<file path="src/rtl/binncount_pkg.sv">
// Shared constants for the binncount synchronous counter/divider family.
// Default geometry matches the original 3-bit divide-by-8 block.
package binncount_pkg;

   localparam int DEFAULT_WIDTH   = 3;
   localparam int DEFAULT_MODULUS = 8;

   localparam logic DIR_UP   = 1'b1;
   localparam logic DIR_DOWN = 1'b0;

endpackage

</file>
<file path="src/rtl/binncount_tc.sv">
// Combinational terminal-count detector: high in the cycle whose edge wraps the count.
// Its output drives both the TC port and the wrap/SQ-toggle decision in the top.
module binncount_tc
   import binncount_pkg::*;
#(
   parameter int WIDTH   = DEFAULT_WIDTH,
   parameter int MODULUS = DEFAULT_MODULUS
) (
   input  logic [WIDTH-1:0] Q,
   input  logic             UP,
   input  logic             EN,
   input  logic             LOAD,
   output logic             TC
);

   // Compare against the last legal value, not all-ones, so odd moduli wrap exactly.
   localparam logic [WIDTH-1:0] LAST = WIDTH'(MODULUS - 1);

   logic w_at_end;

   assign w_at_end = (UP == DIR_UP) ? (Q == LAST) : (Q == '0);
   assign TC       = EN & ~LOAD & w_at_end;

endmodule

</file>
<file path="src/rtl/binncount.sv">
// Synchronous N-bit modulo counter / clock divider with up/down, enable, parallel
// load, terminal-count pulse for cascading and a divide-by-2*MODULUS square wave.
module binncount
   import binncount_pkg::*;
#(
   parameter int WIDTH   = DEFAULT_WIDTH,
   parameter int MODULUS = DEFAULT_MODULUS
) (
   input  logic             IPTCLK,
   input  logic             IPTRSTN,
   input  logic             EN,
   input  logic             UP,
   input  logic             LOAD,
   input  logic [WIDTH-1:0] D,
   output logic [WIDTH-1:0] Q,
   output logic             TC,
   output logic             SQ
);

   localparam logic [WIDTH-1:0] LAST = WIDTH'(MODULUS - 1);

   if (WIDTH < 1 || WIDTH > 16 || MODULUS < 2 || MODULUS > (1 << WIDTH)) begin : g_bad_param
      $error("binncount: WIDTH must be 1..16 and MODULUS 2..2**WIDTH");
   end

   logic [WIDTH-1:0] r_q;
   logic             r_sq;
   logic             w_tc;
   logic             w_d_in_range;
   logic [WIDTH-1:0] w_load_val;
   logic [WIDTH-1:0] w_step_val;

   binncount_tc #(
      .WIDTH   (WIDTH),
      .MODULUS (MODULUS)
   ) u_tc (
      .Q    (r_q),
      .UP   (UP),
      .EN   (EN),
      .LOAD (LOAD),
      .TC   (w_tc)
   );

   // Out-of-range load values clamp to the last legal count.
   assign w_d_in_range = (32'(D) < 32'(MODULUS));
   assign w_load_val   = w_d_in_range ? D : LAST;

   always_comb begin
      w_step_val = r_q;
      if (UP == DIR_UP) begin
         w_step_val = w_tc ? '0 : r_q + WIDTH'(1);
      end else begin
         w_step_val = w_tc ? LAST : r_q - WIDTH'(1);
      end
   end

   always_ff @(posedge IPTCLK) begin
      if (!IPTRSTN) begin
         r_q  <= '0;
         r_sq <= 1'b0;
      end else if (LOAD) begin
         r_q <= w_load_val;
      end else if (EN) begin
         r_q <= w_step_val;
         if (w_tc) begin
            r_sq <= ~r_sq;
         end
      end
   end

   assign Q  = r_q;
   assign SQ = r_sq;
   // Reset masks TC so a cascaded stage cannot advance while held in reset.
   assign TC = w_tc & IPTRSTN;

endmodule
</file>
<file path="config.mk">
export PLATFORM = asap7
export DESIGN_NAME = binncount
export DESIGN_NICKNAME = d
export VERILOG_FILES = /design/src/rtl/binncount_pkg.sv /design/src/rtl/binncount_tc.sv /design/src/rtl/binncount.sv
export SDC_FILE = /design/constraint.sdc
export NUM_CORES = 1
export LEC_CHECK = 0
export BUFFER_PORTS_ARGS = -buffer_cell BUFx2_ASAP7_75t_R
export CORE_AREA = 1.5 1.5 5.6 5.8
export CORNER = WC
export CTS_CLUSTER_DIAMETER = 25
export CTS_CLUSTER_SIZE = 20
export DETAILED_ROUTE_END_ITERATION = 8
export DIE_AREA = 0 0 7.1 7.3
export PLACE_DENSITY_LB_ADDON = 0.08
export SYNTH_ARGS = -nofsm -noshare
export SYNTH_HDL_FRONTEND = slang
export SYNTH_SLANG_ARGS = --single-unit
</file>
<file path="constraint.sdc">
# times in ps, capacitances in fF
create_clock -name IPTCLK -period 360 [get_ports IPTCLK]
set_input_delay 54 -clock IPTCLK [delete_from_list [all_inputs] [get_ports IPTCLK]]
set_output_delay 54 -clock IPTCLK [all_outputs]
set_load 2 [all_outputs]
</file>
==> Yosys cells after proc, flatten, opt, wreduce, memory -nomap -nowiden <==
Cells that the tools add are included.
{ "op_classes": {"n_addsub": 2, "eq_ne": 1, "n_mux": 6, "bitwise": 5, "reduce_logical": 3} }
{ "op_table": {"columns": ["cell", "n"], "rows": [
  ["3-bit two-way mux", 5],
  ["3-bit by 1-bit adder with 3-bit output (second input constant)", 1],
  ["1-bit AND", 3],
  ["3-bit == test (second input constant)", 1],
  ["3-bit logical NOT", 1],
  ["3-bit AND reduction", 1],
  ["3-bit by 1-bit subtractor with 3-bit output (second input constant)", 1],
  ["1-bit NOT", 2],
  ["2-bit nonzero test", 1],
  ["1-bit two-way mux", 1]
]} }
{ "totals": {"regBits": 4, "out_inout_bits": 5, "wordCells": 19} }

==> Longest topological paths before layout <==
Gate-level depths: netlist (run 1).
{ "depth": {"depth_word": 7, "depth_mapped": 5, "depth_no_buf": 4} }

==> Modules after synthesis <==
A second synthesis (run 1) with hierarchy kept.
{ "hier_totals": {"hier_cells": 47, "hier_area_um2": 5.176} }
{ "by_module_without_submodules": {"columns": ["module", "instances", "cells_per_inst", "area_per_inst_um2", "seq_area_each_um2"], "rows": [
  ["binncount", 1, 41, 4.607, 1.166],
  ["binncount_tc", 1, 6, 0.569, 0.000]
]} }

==> Least setup slack after synthesis (run 1) <==
No wires, ideal clock.
{ "synth_timing": {"path_kind": "register to register", "start": "register r_q[0] (netlist: Q[0])", "end": "register r_q[1] (netlist: Q[1])", "setup_ps": 27.3, "arrival_time_ps": 286.8, "setup_slack_ps": 45.9, "path_stages_with_launch": 6, "path_buffers": 1, "period_less_slack_ps": 314.1, "cell_sequence": "DFFHQNx1 > XOR2x2 > AND2x2 > XNOR2x1 > OA211x2 > BUFx3"} }
{ "synth_via": {"elab_chain_cells": 7} }
{ "synth_lines": {"columns": ["item", "line_no", "rtl"], "rows": [
  ["start, declared", "binncount.sv:26", "logic [WIDTH-1:0] r_q;"],
  ["start signal, assigned", "binncount.sv:62", "r_q <= w_load_val;"],
  ["start signal, assigned", "binncount.sv:64", "r_q <= w_step_val;"],
  ["3-bit == test or 3-bit logical NOT (tied branches)", "binncount_tc.sv:21", "assign w_at_end = (UP == DIR_UP) ? (Q == LAST) : (Q == '0);"],
  ["1-bit two-way mux", "binncount_tc.sv:21", null],
  ["1-bit AND", "binncount_tc.sv:22", "assign TC = EN & ~LOAD & w_at_end;"],
  ["3-bit two-way mux (on tied branches)", "binncount.sv:53, binncount.sv:51", null],
  ["3-bit two-way mux (*)", "binncount.sv:50", "if (UP == DIR_UP) begin"],
  ["3-bit two-way mux (*)", "binncount.sv:63", "end else if (EN) begin"],
  ["3-bit two-way mux (*)", "binncount.sv:61", "end else if (LOAD) begin"]
]} }
Mark *: on every way between the ends. The rest lies on a longest branch, timed or not. The select of a mux whose other input is x is not followed.
A chain may end at the register's enable or synchronous reset.

==> Worst setup path in the final report (run 1) <==
{ "layout_timing": {"start": "register r_q[1] (netlist: Q[1])", "end": "output port TC"} }
{ "layout_via": {"elab_chain_cells": 4} }
{ "layout_lines": {"columns": ["item", "line_no", "rtl"], "rows": [
  ["3-bit == test or 3-bit logical NOT (tied branches)", "binncount_tc.sv:21", null],
  ["1-bit two-way mux (*)", "binncount_tc.sv:21", null],
  ["1-bit AND (*)", "binncount_tc.sv:22", null],
  ["1-bit AND (*)", "binncount.sv:74", "assign TC = w_tc & IPTRSTN;"],
  ["end, declared", "binncount.sv:16", "output logic TC,"]
]} }
Mark *: on every way between the ends. The rest lies on a longest branch, timed or not.

==> flow_metrics.tcl, run 1 <==
set metrics [dict create \
    result_of_the_run "finished clean" \
    n_antenna_cell 0 \
    layout_worst_path_cycle_share_pct 97.8 \
    period_needed_ps 352 \
    core_um2 16.4 \
    maximum_number_of_pins_on_one_net_before_global_route_repair 9 \
    first_pass_iters 2 \
    place_hpwl_um 85.4 \
    power_report.internal_total_uw 24.4 \
    data_required_time_at_the_worst_endpoint_ps 306 \
    cts_sinks 4 \
    clk_pin_slew_worst_paths_ps 14 \
    grtUsagem3_pct 6.31 \
    synth-seq-area-share_pct 26.6 \
    critical_path.endpoint_type "output pin" \
    seqPwrFrac_pct 36.5 \
    clock_path_buffers 2 \
    min_path_type "primary input to flop" \
    globalRoutem4Util_pct 1.54 \
    dr_total_vias 409 \
    drt_drc_violations_left 0 \
    min_delay_path_depth 2 \
    design.die.area_um2 51.8 \
    hold_violations 0 \
    place_ws_ps 45.8 \
    timing.slew.headroom_pct 76.6 \
    areaGrowthSynthToFinish_pct 55.1 \
    fin_tns_setup_ps 0 \
    synth_top_flop_cell "DFFHQNx1_ASAP7_75t_R" \
    critical_path.reg2reg.startpoint "Q[0]" \
    yosys_warnings 1 \
    power.clock.fraction_pct 30.8 \
    worstPathMaxFanout 4 \
    initial_utilization_pct 26.8 \
    hold_path_end "Q[2]" \
    max_slew.worst_pin.slew_ps 74.9 \
    layer_with_the_highest_usage "M3" \
    overflow 0 \
    grt_first_pass_wirelength_um 178 \
    clock.fmax_mhz 2840 \
    m2_usage_pct 4.06 \
    post-route-worst-setup-slack_ps 8.08 \
    clock_tree_from_tritoncts "done" \
    max_cap_viol_count 0 \
    data_arrival_critical_path_ps 298 \
    cp-start-kind "flop" \
    vdd.ir_drop.worst_v 0.000977 \
    drt_first_iter_violations 6 \
    antenna_left 0 \
    detail_route.vias_per_cell 4.60 \
    setup_viol 0 \
    power.net_switching_uw 9.39 \
    final_layout_size_suffix_gt1_share_pct 66.1 \
    synth_cells 38 \
    p_total_uw 33.9 \
    worst-r2r-cell-count 6 \
    clock-skew-final_ps 1.48 \
    io_pins 13 \
    power.share.switching_pct 27.7 \
    gr-usage-all-layers_pct 2.86 \
    worst-r2r-setup-slack_ps 20 \
    cts_root_buf "BUFx2_ASAP7_75t_R" \
    power.combinational.fraction_pct 32.7 \
    h-tree-depth 1 \
    number_of_max_slew_violations_in_the_final_report 0 \
    postSynthNetCount 46 \
    portBuffers 12 \
    numCtsBuffers 3 \
    route.detailed.wl_per_inst_um 1.17 \
    core.rowCount 15 \
    clk-insertion-delay-late_ps 49 \
    postSynth.asyncResetShare_pct 0 \
    place_congestion 0.458 \
    postRouteWirelength_um 104 \
    synth_cell_type_count 20 \
    grt_setup_unrepaired "false" \
    critPathKind "flop to output pin" \
    first_global_vias 430 \
    worst_r2r_endpoint "Q[1]" \
    avgSynthCellArea_um2 0.116 \
    ys_seq_elements 4 \
    power.leakage_nw 82.1 \
    hold_path_startpoint "D[2]" \
    powerDensity_mw_per_mm2 4970 \
    mappedNetlistArea_um2 4.39 \
    fp.dieW_um 7.10 \
    die_height_um 7.30 \
    nets 69 \
]
==> routing by layer <==
metal  part of all wire (%)  wire length (um)
M2                       32                33
M6                        0                 0
M7                        0                 0
M5                      4.8                 5
M3                       55                57
M4                      7.7                 8
==> sequential cells by signal, summed over array words and instances (netlist names) <==
signal  flops
Q           3
SQ          1
==> metrics by stage <==
| stage | instance area, um^2 | instances | hold WS, ps | util, % |
|---|---|---|---|---|
| after floorplan | 4.39 | 38 | 64.9 | - |
| after global placement | 5.98 | 78 | 98.9 | 36.4 |
| after detailed placement | 5.98 | 78 | 98.6 | 36.4 |
| after CTS | 6.43 | 84 | 44.4 | 39.2 |
| after global routing | 6.81 | 89 | 43.9 | 41.5 |
| final | 6.81 | 89 | 45.0 | 41.5 |
==> layout make-up <==
class	instances	area (um^2)
fill	100	9.59
inverter	7	0.394
sequential	4	1.17
tap	30	0.875
timing repair buffer	20	1.47
multi-input combinational	25	2.68
clock buffer	3	0.219
==> repair_timing <==
action	4_1_cts	5_1_grt
gates resized for setup	1	1
setup buffers	3	5
hold buffers	0	0
pin swaps	0	2
endpoints found under the setup margin	1	1
==> placed cells by master (no fill, tap or decap) <==
cell type             netlist  layout
AND4x1_ASAP7_75t_R          2       2
OR4x1_ASAP7_75t_R           2       2
INVx1_ASAP7_75t_R           5       4
AND3x1_ASAP7_75t_R          1       1
OAI21x1_ASAP7_75t_R         1       1
BUFx3_ASAP7_75t_R           1       1
NAND2x1_ASAP7_75t_R         1       1
OA211x2_ASAP7_75t_R         3       3
AO21x1_ASAP7_75t_R          2       2
BUFx2_ASAP7_75t_R           1      22
XNOR2x2_ASAP7_75t_R         1       1
AND2x2_ASAP7_75t_R          7       7
XNOR2x1_ASAP7_75t_R         1       1
AO221x1_ASAP7_75t_R         1       1
DFFHQNx1_ASAP7_75t_R        4       4
AND5x1_ASAP7_75t_R          1       1
XOR2x2_ASAP7_75t_R          1       1
INVx3_ASAP7_75t_R           1       1
INVx2_ASAP7_75t_R           0       1
OR2x2_ASAP7_75t_R           1       1
INVx4_ASAP7_75t_R           1       1
==> cell families (layout without fill, tap and decap cells) <==
group / after synthesis / after routing / share of synthesized area [%]
xor+xnor: 3 / 3 / 11.3
buf+inv: 9 / 30 / 12.3
compound gates: 7 / 7 / 17.9
flops: 4 / 4 / 26.6
simple gates: 15 / 15 / 31.9
==> power by group through the flow <==
| stage | sequential [mW] | clock, mW | combinational (mW) |
|---|---|---|---|
| after floorplan | 0.0127 | 0 | 0.00667 |
| after global placement | 0.0128 | 0 | 0.00918 |
| after detailed placement | 0.0128 | 0 | 0.00919 |
| after CTS | 0.0124 | 0.0106 | 0.0101 |
| after global routing | 0.0124 | 0.0112 | 0.0116 |
| final | 0.0124 | 0.0104 | 0.0111 |
==> synth_stat cells, drive strengths merged, types with 2 or more instances <==
| cell | instances | area [um^2] |
|---|---|---|
| AND2 | 7 | 0.612 |
| OA211 | 3 | 0.350 |
| XNOR2 | 2 | 0.335 |
| INV | 7 | 0.379 |
| AND4 | 2 | 0.204 |
| BUF | 2 | 0.160 |
| AO21 | 2 | 0.175 |
| OR4 | 2 | 0.204 |
| DFFHQN | 4 | 1.17 |
==> how the worst max path moves through the flow <==
stage / from / to
2_1_floorplan: Q[0] / Q[1]
6_report: Q[1] / TC
5_1_grt: Q[1] / TC
3_5_place_dp: Q[0] / TC
3_3_place_gp: Q[0] / TC
4_1_cts: Q[1] / TC
==> worst max-delay path: stages, from the launching register on <==
cell and delay (ps):
DFFHQNx1_ASAP7_75t_R 101, INVx4_ASAP7_75t_R 20, AND4x1_ASAP7_75t_R 54, OA211x2_ASAP7_75t_R 45
BUFx3_ASAP7_75t_R 28
Note: power is estimated with default switching activity, not from simulation.
==> run 2: changes to the inputs <==
--- a/config.mk
+++ b/config.mk
@@ -12,7 +12,7 @@
 export CTS_CLUSTER_SIZE = 20
 export DETAILED_ROUTE_END_ITERATION = 8
 export DIE_AREA = 0 0 7.1 7.3
-export PLACE_DENSITY_LB_ADDON = 0.08
+export PLACE_DENSITY = 0.58
 export SYNTH_ARGS = -nofsm -noshare
 export SYNTH_HDL_FRONTEND = slang
 export SYNTH_SLANG_ARGS = --single-unit
==> run 2 against run 1 <==
  * Sequential power about the same
  * Sequential share of layout area increased by 0.37 points
  * First-iteration DRC count down 50%
  * Global-route usage shrank 0.42 points
  * Clock-buffer cell count unchanged
  * Die area did not move
  * Worst hold slack hardly changed
  * Non-clock buffer count fell by 2
  * Sequential cell count stayed put
  * Power shrank 1.7%
  * Register-to-register slack improved by 8 ps
  * Clock skew about the same
==> flow_metrics.tcl, run 2 (synthesis gave the netlist of run 1 again) <==
set metrics [dict create \
    layout.cells.most_common "BUFx2_ASAP7_75t_R" \
    antenna_left 0 \
    worst-r2r-setup-slack_ps 28 \
    period_needed_ps 352 \
    core.rowCount 15 \
    maximum_number_of_pins_on_one_net_before_global_route_repair 9 \
    worst-r2r-cell-count 6 \
    io_pins 13 \
    path_cells "INVx4 > AND4x2 > OA211x2 > BUFx2" \
    fp.dieW_um 7.10 \
    first_pass_iters 2 \
    route.detailed.wl_per_inst_um 1.06 \
    gr-usage-all-layers_pct 2.43 \
    drt_first_iter_violations 3 \
    core_um2 16.4 \
    largest_reg_flops 3 \
    critical_path.endpoint_type "output pin" \
    clock_path_buffers 2 \
    clk_pin_slew_worst_paths_ps 14 \
    highest-signal-layer "M5" \
    clock_tree_from_tritoncts "done" \
    design.die.area_um2 51.8 \
    power.leakage_nw 78.5 \
    critPathKind "flop to output pin" \
    result_of_the_run "finished clean" \
    number_of_max_slew_violations_in_the_final_report 0 \
    postRouteWirelength_um 92 \
    grt_first_pass_wirelength_um 152 \
    slowest_delay_ps 97 \
    timing.slew.headroom_pct 79.0 \
    post_route_m2_wirelength_um 33 \
    place_ws_ps 45.4 \
    post-route-worst-setup-slack_ps 8.13 \
    critPathLaunch "Q[1]" \
    cts_hold_buf 0 \
    first_global_vias 376 \
    overflow 0 \
    worstPathMaxFanout 3 \
    max_slew.worst_pin.slew_ps 67.2 \
    fin_tns_setup_ps 0 \
    h-tree-depth 1 \
    placed_cells_incl_taps 78 \
    drt_drc_violations_left 0 \
    layout.cells.most_common_list "21 x BUFx2_ASAP7_75t_R, 7 x AND2x2_ASAP7_75t_R, 4 x DFFHQNx1_ASAP7_75t_R, 4 x INVx1_ASAP7_75t_R, 3 x OA211x2_ASAP7_75t_R" \
    numCtsBuffers 3 \
    die_height_um 7.30 \
    nets 67 \
    finish.cell_count_without_fillers 87 \
    n_antenna_cell 0 \
    dr_total_vias 396 \
    clock.fmax_mhz 2840 \
    end_point_of_the_critical_path "TC" \
    vdd.ir_drop.worst_v 0.00109 \
    wl_m4_um 11 \
    cp-start-kind "flop" \
    multiInputGateArea_um2 2.70 \
    powerDensity_mw_per_mm2 4990 \
    detail_route.vias_per_cell 4.55 \
    initial_utilization_pct 26.8 \
    hold_violations 0 \
    filler_cell_count 104 \
    clk-insertion-delay-late_ps 49 \
    data_arrival_critical_path_ps 298 \
    portBuffers 12 \
    min_path_type "primary input to flop" \
    place_congestion 0.470 \
    detailroute.wirelength.m3_um 39 \
    layout_worst_path_cycle_share_pct 97.7 \
    clock-skew-final_ps 1.47 \
    critical_path.reg2reg.startpoint "Q[0]" \
    areaGrowthSynthToFinish_pct 51.8 \
    data_required_time_at_the_worst_endpoint_ps 306 \
    timing.critical_path.slowest_stage_cell "DFFHQNx1_ASAP7_75t_R" \
    whs_ps 45.0 \
    p_total_uw 33.3 \
    max_cap_viol_count 0 \
    worst_r2r_endpoint "Q[1]" \
    cts_sinks 4 \
    place_hpwl_um 77.9 \
    setup_viol 0 \
    cts_root_buf "BUFx2_ASAP7_75t_R" \
    sequential_cell_area_um2 1.17 \
    final_layout_size_suffix_gt1_share_pct 66.7 \
]
run 2: per-layer routing:
| metal | global-route usage, % | vias up |
|---|---|---|
| M1 | - | 165 |
| M2 | 3.99 | 202 |
| M3 | 4.16 | 21 |
| M4 | 2.03 | 8 |
| M5 | 2.04 | 0 |
| M6 | 0 | 0 |
| M7 | 0 | - |
run 2: layout make-up:
class                           instances  share of cell area [%]
Inverter                                7                    5.91
Multi-Input combinational cell         25                    40.5
Timing Repair Buffer                   18                    19.7
Sequential cell                         4                    17.5
Clock buffer                            3                    3.28
Tap cell                               30                    13.1
run 2: report_power, final:
part / internal (mW) / total, mW / switching, mW / leakage (nW)
Sequential: 0.0115 / 0.0123 / 0.000834 / 11.1
Clock: 0.00651 / 0.0103 / 0.00377 / 2.83
Combinational: 0.00619 / 0.0107 / 0.00440 / 64.6
Total: 0.0242 / 0.0333 / 0.00901 / 78.5
run 2: worst min-delay path by stage:
stage | endpoint | startpoint | cells past startpoint
3_3_place_gp | Q[2] | D[2] | 2
2_1_floorplan | Q[0] | IPTRSTN | 1
6_report | Q[2] | D[2] | 2
4_1_cts | Q[2] | D[2] | 2
5_1_grt | Q[2] | D[2] | 2
3_5_place_dp | Q[2] | D[2] | 2
run 2: what timing repair did:
item,CTS,global route
endpoints found under the setup margin,1,1
setup buffers,3,3
resized for setup,0,2
run 2: metrics by stage:
step	utilization, %	cell area, um^2
global placement	36.4	5.98
floorplan	-	4.39
CTS	39.1	6.42
detailed placement	36.4	5.98
finish	40.6	6.66
global route	40.6	6.66
run 2: critical path: cells and delay by family (launching register included):
kind	cells	cell delay (ps)
AOI/OAI and AO/OA	1	42
buffers and inverters	2	51
DFF	1	97
and+or+nand+nor	1	59
==> run 3: changes to the inputs <==
--- a/config.mk
+++ b/config.mk
@@ -6,12 +6,12 @@
 export NUM_CORES = 1
 export LEC_CHECK = 0
 export BUFFER_PORTS_ARGS = -buffer_cell BUFx2_ASAP7_75t_R
-export CORE_AREA = 1.5 1.5 5.6 5.8
+export CORE_AREA = 1 1 5.1 5.3
 export CORNER = WC
 export CTS_CLUSTER_DIAMETER = 25
 export CTS_CLUSTER_SIZE = 20
 export DETAILED_ROUTE_END_ITERATION = 8
-export DIE_AREA = 0 0 7.1 7.3
+export DIE_AREA = 0 0 6.1 6.3
 export PLACE_DENSITY = 0.58
 export SYNTH_ARGS = -nofsm -noshare
 export SYNTH_HDL_FRONTEND = slang
==> run 3 against run 2 <==
  * Via count fell by 7.3%
  * Worst hold slack got worse by 0.39 ps
  * Sequential power hardly changed
  * Clock-buffer cell count is the same
  * Register-to-register slack improved by 14 ps
  * Critical endpoint unchanged
  * Largest cell class unchanged
==> flow_metrics.tcl, run 3 (synthesis gave the netlist of run 1 again) <==
set metrics [dict create \
    fin_tns_setup_ps 0 \
    cts_hold_buf 0 \
    first_global_vias 378 \
    data_required_time_at_the_worst_endpoint_ps 306 \
    critical_path.n_buffers_inverters 1 \
    period_needed_ps 346 \
    timing.critical_path.slowest_stage_cell "DFFHQNx1_ASAP7_75t_R" \
    portBuffers 12 \
    place_congestion 0.465 \
    fp.dieW_um 6.10 \
    clock_path_buffers 2 \
    areaGrowthSynthToFinish_pct 46.5 \
    layout_worst_path_cycle_share_pct 96.0 \
    max_slew.worst_pin.slew_ps 69.8 \
    layout.cells.most_common_list "18 x BUFx2_ASAP7_75t_R, 7 x AND2x2_ASAP7_75t_R, 4 x DFFHQNx1_ASAP7_75t_R, 4 x INVx1_ASAP7_75t_R, 3 x OA211x2_ASAP7_75t_R" \
    powerDensity_mw_per_mm2 5060 \
    place_hpwl_um 68.9 \
    grt_setup_unrepaired "false" \
    clk_pin_slew_worst_paths_ps 15 \
    overflow 0 \
    io_pins 13 \
    hold_violations 0 \
    nets 64 \
    crit_cells 3 \
    cts_sinks 4 \
    cts_root_buf "BUFx2_ASAP7_75t_R" \
    core.rowCount 15 \
    setup_viol 0 \
    drt_drc_violations_left 0 \
    min_delay_path_depth 2 \
    grt_first_pass_wirelength_um 140 \
    dr_total_vias 367 \
    critical_path.endpoint_type "output pin" \
    number_of_max_slew_violations_in_the_final_report 0 \
    layout.cells.most_common "BUFx2_ASAP7_75t_R" \
    power.leakage_nw 74.6 \
    cp-start-kind "flop" \
    whs_ps 44.6 \
    gr-usage-all-layers_pct 3.04 \
    worst-r2r-cell-count 5 \
    first_pass_iters 3 \
    worstPathMaxFanout 4 \
    largest_reg_flops 3 \
    core_um2 16.4 \
    data_arrival_critical_path_ps 292 \
    initial_utilization_pct 26.8 \
    detail_route.vias_per_cell 4.37 \
    vdd.ir_drop.worst_v 0.00104 \
    design.die.area_um2 38.4 \
    h-tree-depth 1 \
    final_layout_size_suffix_gt1_share_pct 63.0 \
    min_path_type "primary input to flop" \
    clock_tree_from_tritoncts "done" \
    numCtsBuffers 3 \
    path_cells "AND4x1 > OA211x2 > BUFx2" \
    crit_family "flip-flops" \
    maximum_number_of_pins_on_one_net_before_global_route_repair 9 \
    filler_cell_count 96 \
    max_cap_viol_count 0 \
    critPathKind "flop to output pin" \
    n_antenna_cell 0 \
    drt_first_iter_violations 5 \
    clock.fmax_mhz 2890 \
    slowest_delay_ps 97 \
    clk-insertion-delay-late_ps 49 \
    die_height_um 6.30 \
    route.detailed.wl_per_inst_um 0.988 \
    postRouteWirelength_um 83 \
    clock-skew-final_ps 1.24 \
    timing.slew.headroom_pct 78.2 \
    result_of_the_run "finished clean" \
    antenna_left 0 \
]
-- run 3: worst register-to-register path: stages (launching register included) --
cell,delay [ps]
DFFHQNx1_ASAP7_75t_R,98
BUFx2_ASAP7_75t_R,49
XOR2x2_ASAP7_75t_R,49
AND2x2_ASAP7_75t_R,32
XNOR2x1_ASAP7_75t_R,33
OA211x2_ASAP7_75t_R,40
-- run 3: repair_timing --
action | in CTS | in global routing
setup buffers | 2 | 1
gates resized for setup | 0 | 1
pin swaps | 0 | 1
endpoints found under the hold margin | 0 | 0
setup endpoints to repair | 1 | 1
-- run 3: through the flow --
| step | std cells | utilization, % | power (mW) | cell area (um^2) | setup slack, ps |
|---|---|---|---|---|---|
| 3_3_place_gp | 78 | 36.4 | 0.0219 | 5.98 | 48.6 |
| 5_1_grt | 84 | 39.2 | 0.0341 | 6.43 | 3.46 |
| 3_5_place_dp | 78 | 36.4 | 0.0219 | 5.98 | 45.5 |
| 6_report | 84 | 39.2 | 0.0325 | 6.43 | 14.3 |
| 2_1_floorplan | 38 | - | 0.0194 | 4.39 | 45.9 |
| 4_1_cts | 83 | 38.7 | 0.0326 | 6.34 | 0.940 |
-- run 3: area by class of cell --
type | instances | area, um^2 | area share, %
Multi-Input combinational cell | 25 | 2.68 | 41.7
Tap cell | 30 | 0.875 | 13.6
Inverter | 7 | 0.394 | 6.12
Clock buffer | 3 | 0.219 | 3.40
Sequential cell | 4 | 1.17 | 18.1
Timing Repair Buffer | 15 | 1.09 | 17.0
-- run 3: final timing paths --
check             start    to  slack [ps]
setup / recovery   Q[0]    TC          14
setup reg to reg   Q[0]  Q[1]          42
hold / removal     D[2]  Q[2]          45
hold reg to reg      SQ    SQ         130
-- run 3: power by group --
part | internal, mW | switching, mW | total [mW]
Combinational | 0.00556 | 0.00425 | 0.00988
Clock | 0.00651 | 0.00380 | 0.0103
Sequential | 0.0115 | 0.000877 | 0.0124
-- run 3: per-layer routing --
layer	vias up	wire length (um)	track usage [%]
M6	0	0	0
M4	6	11	2.06
M1	159	-	-
M3	25	38	5.45
M5	0	5	2.61
M2	177	27	5.02
M7	-	0	0
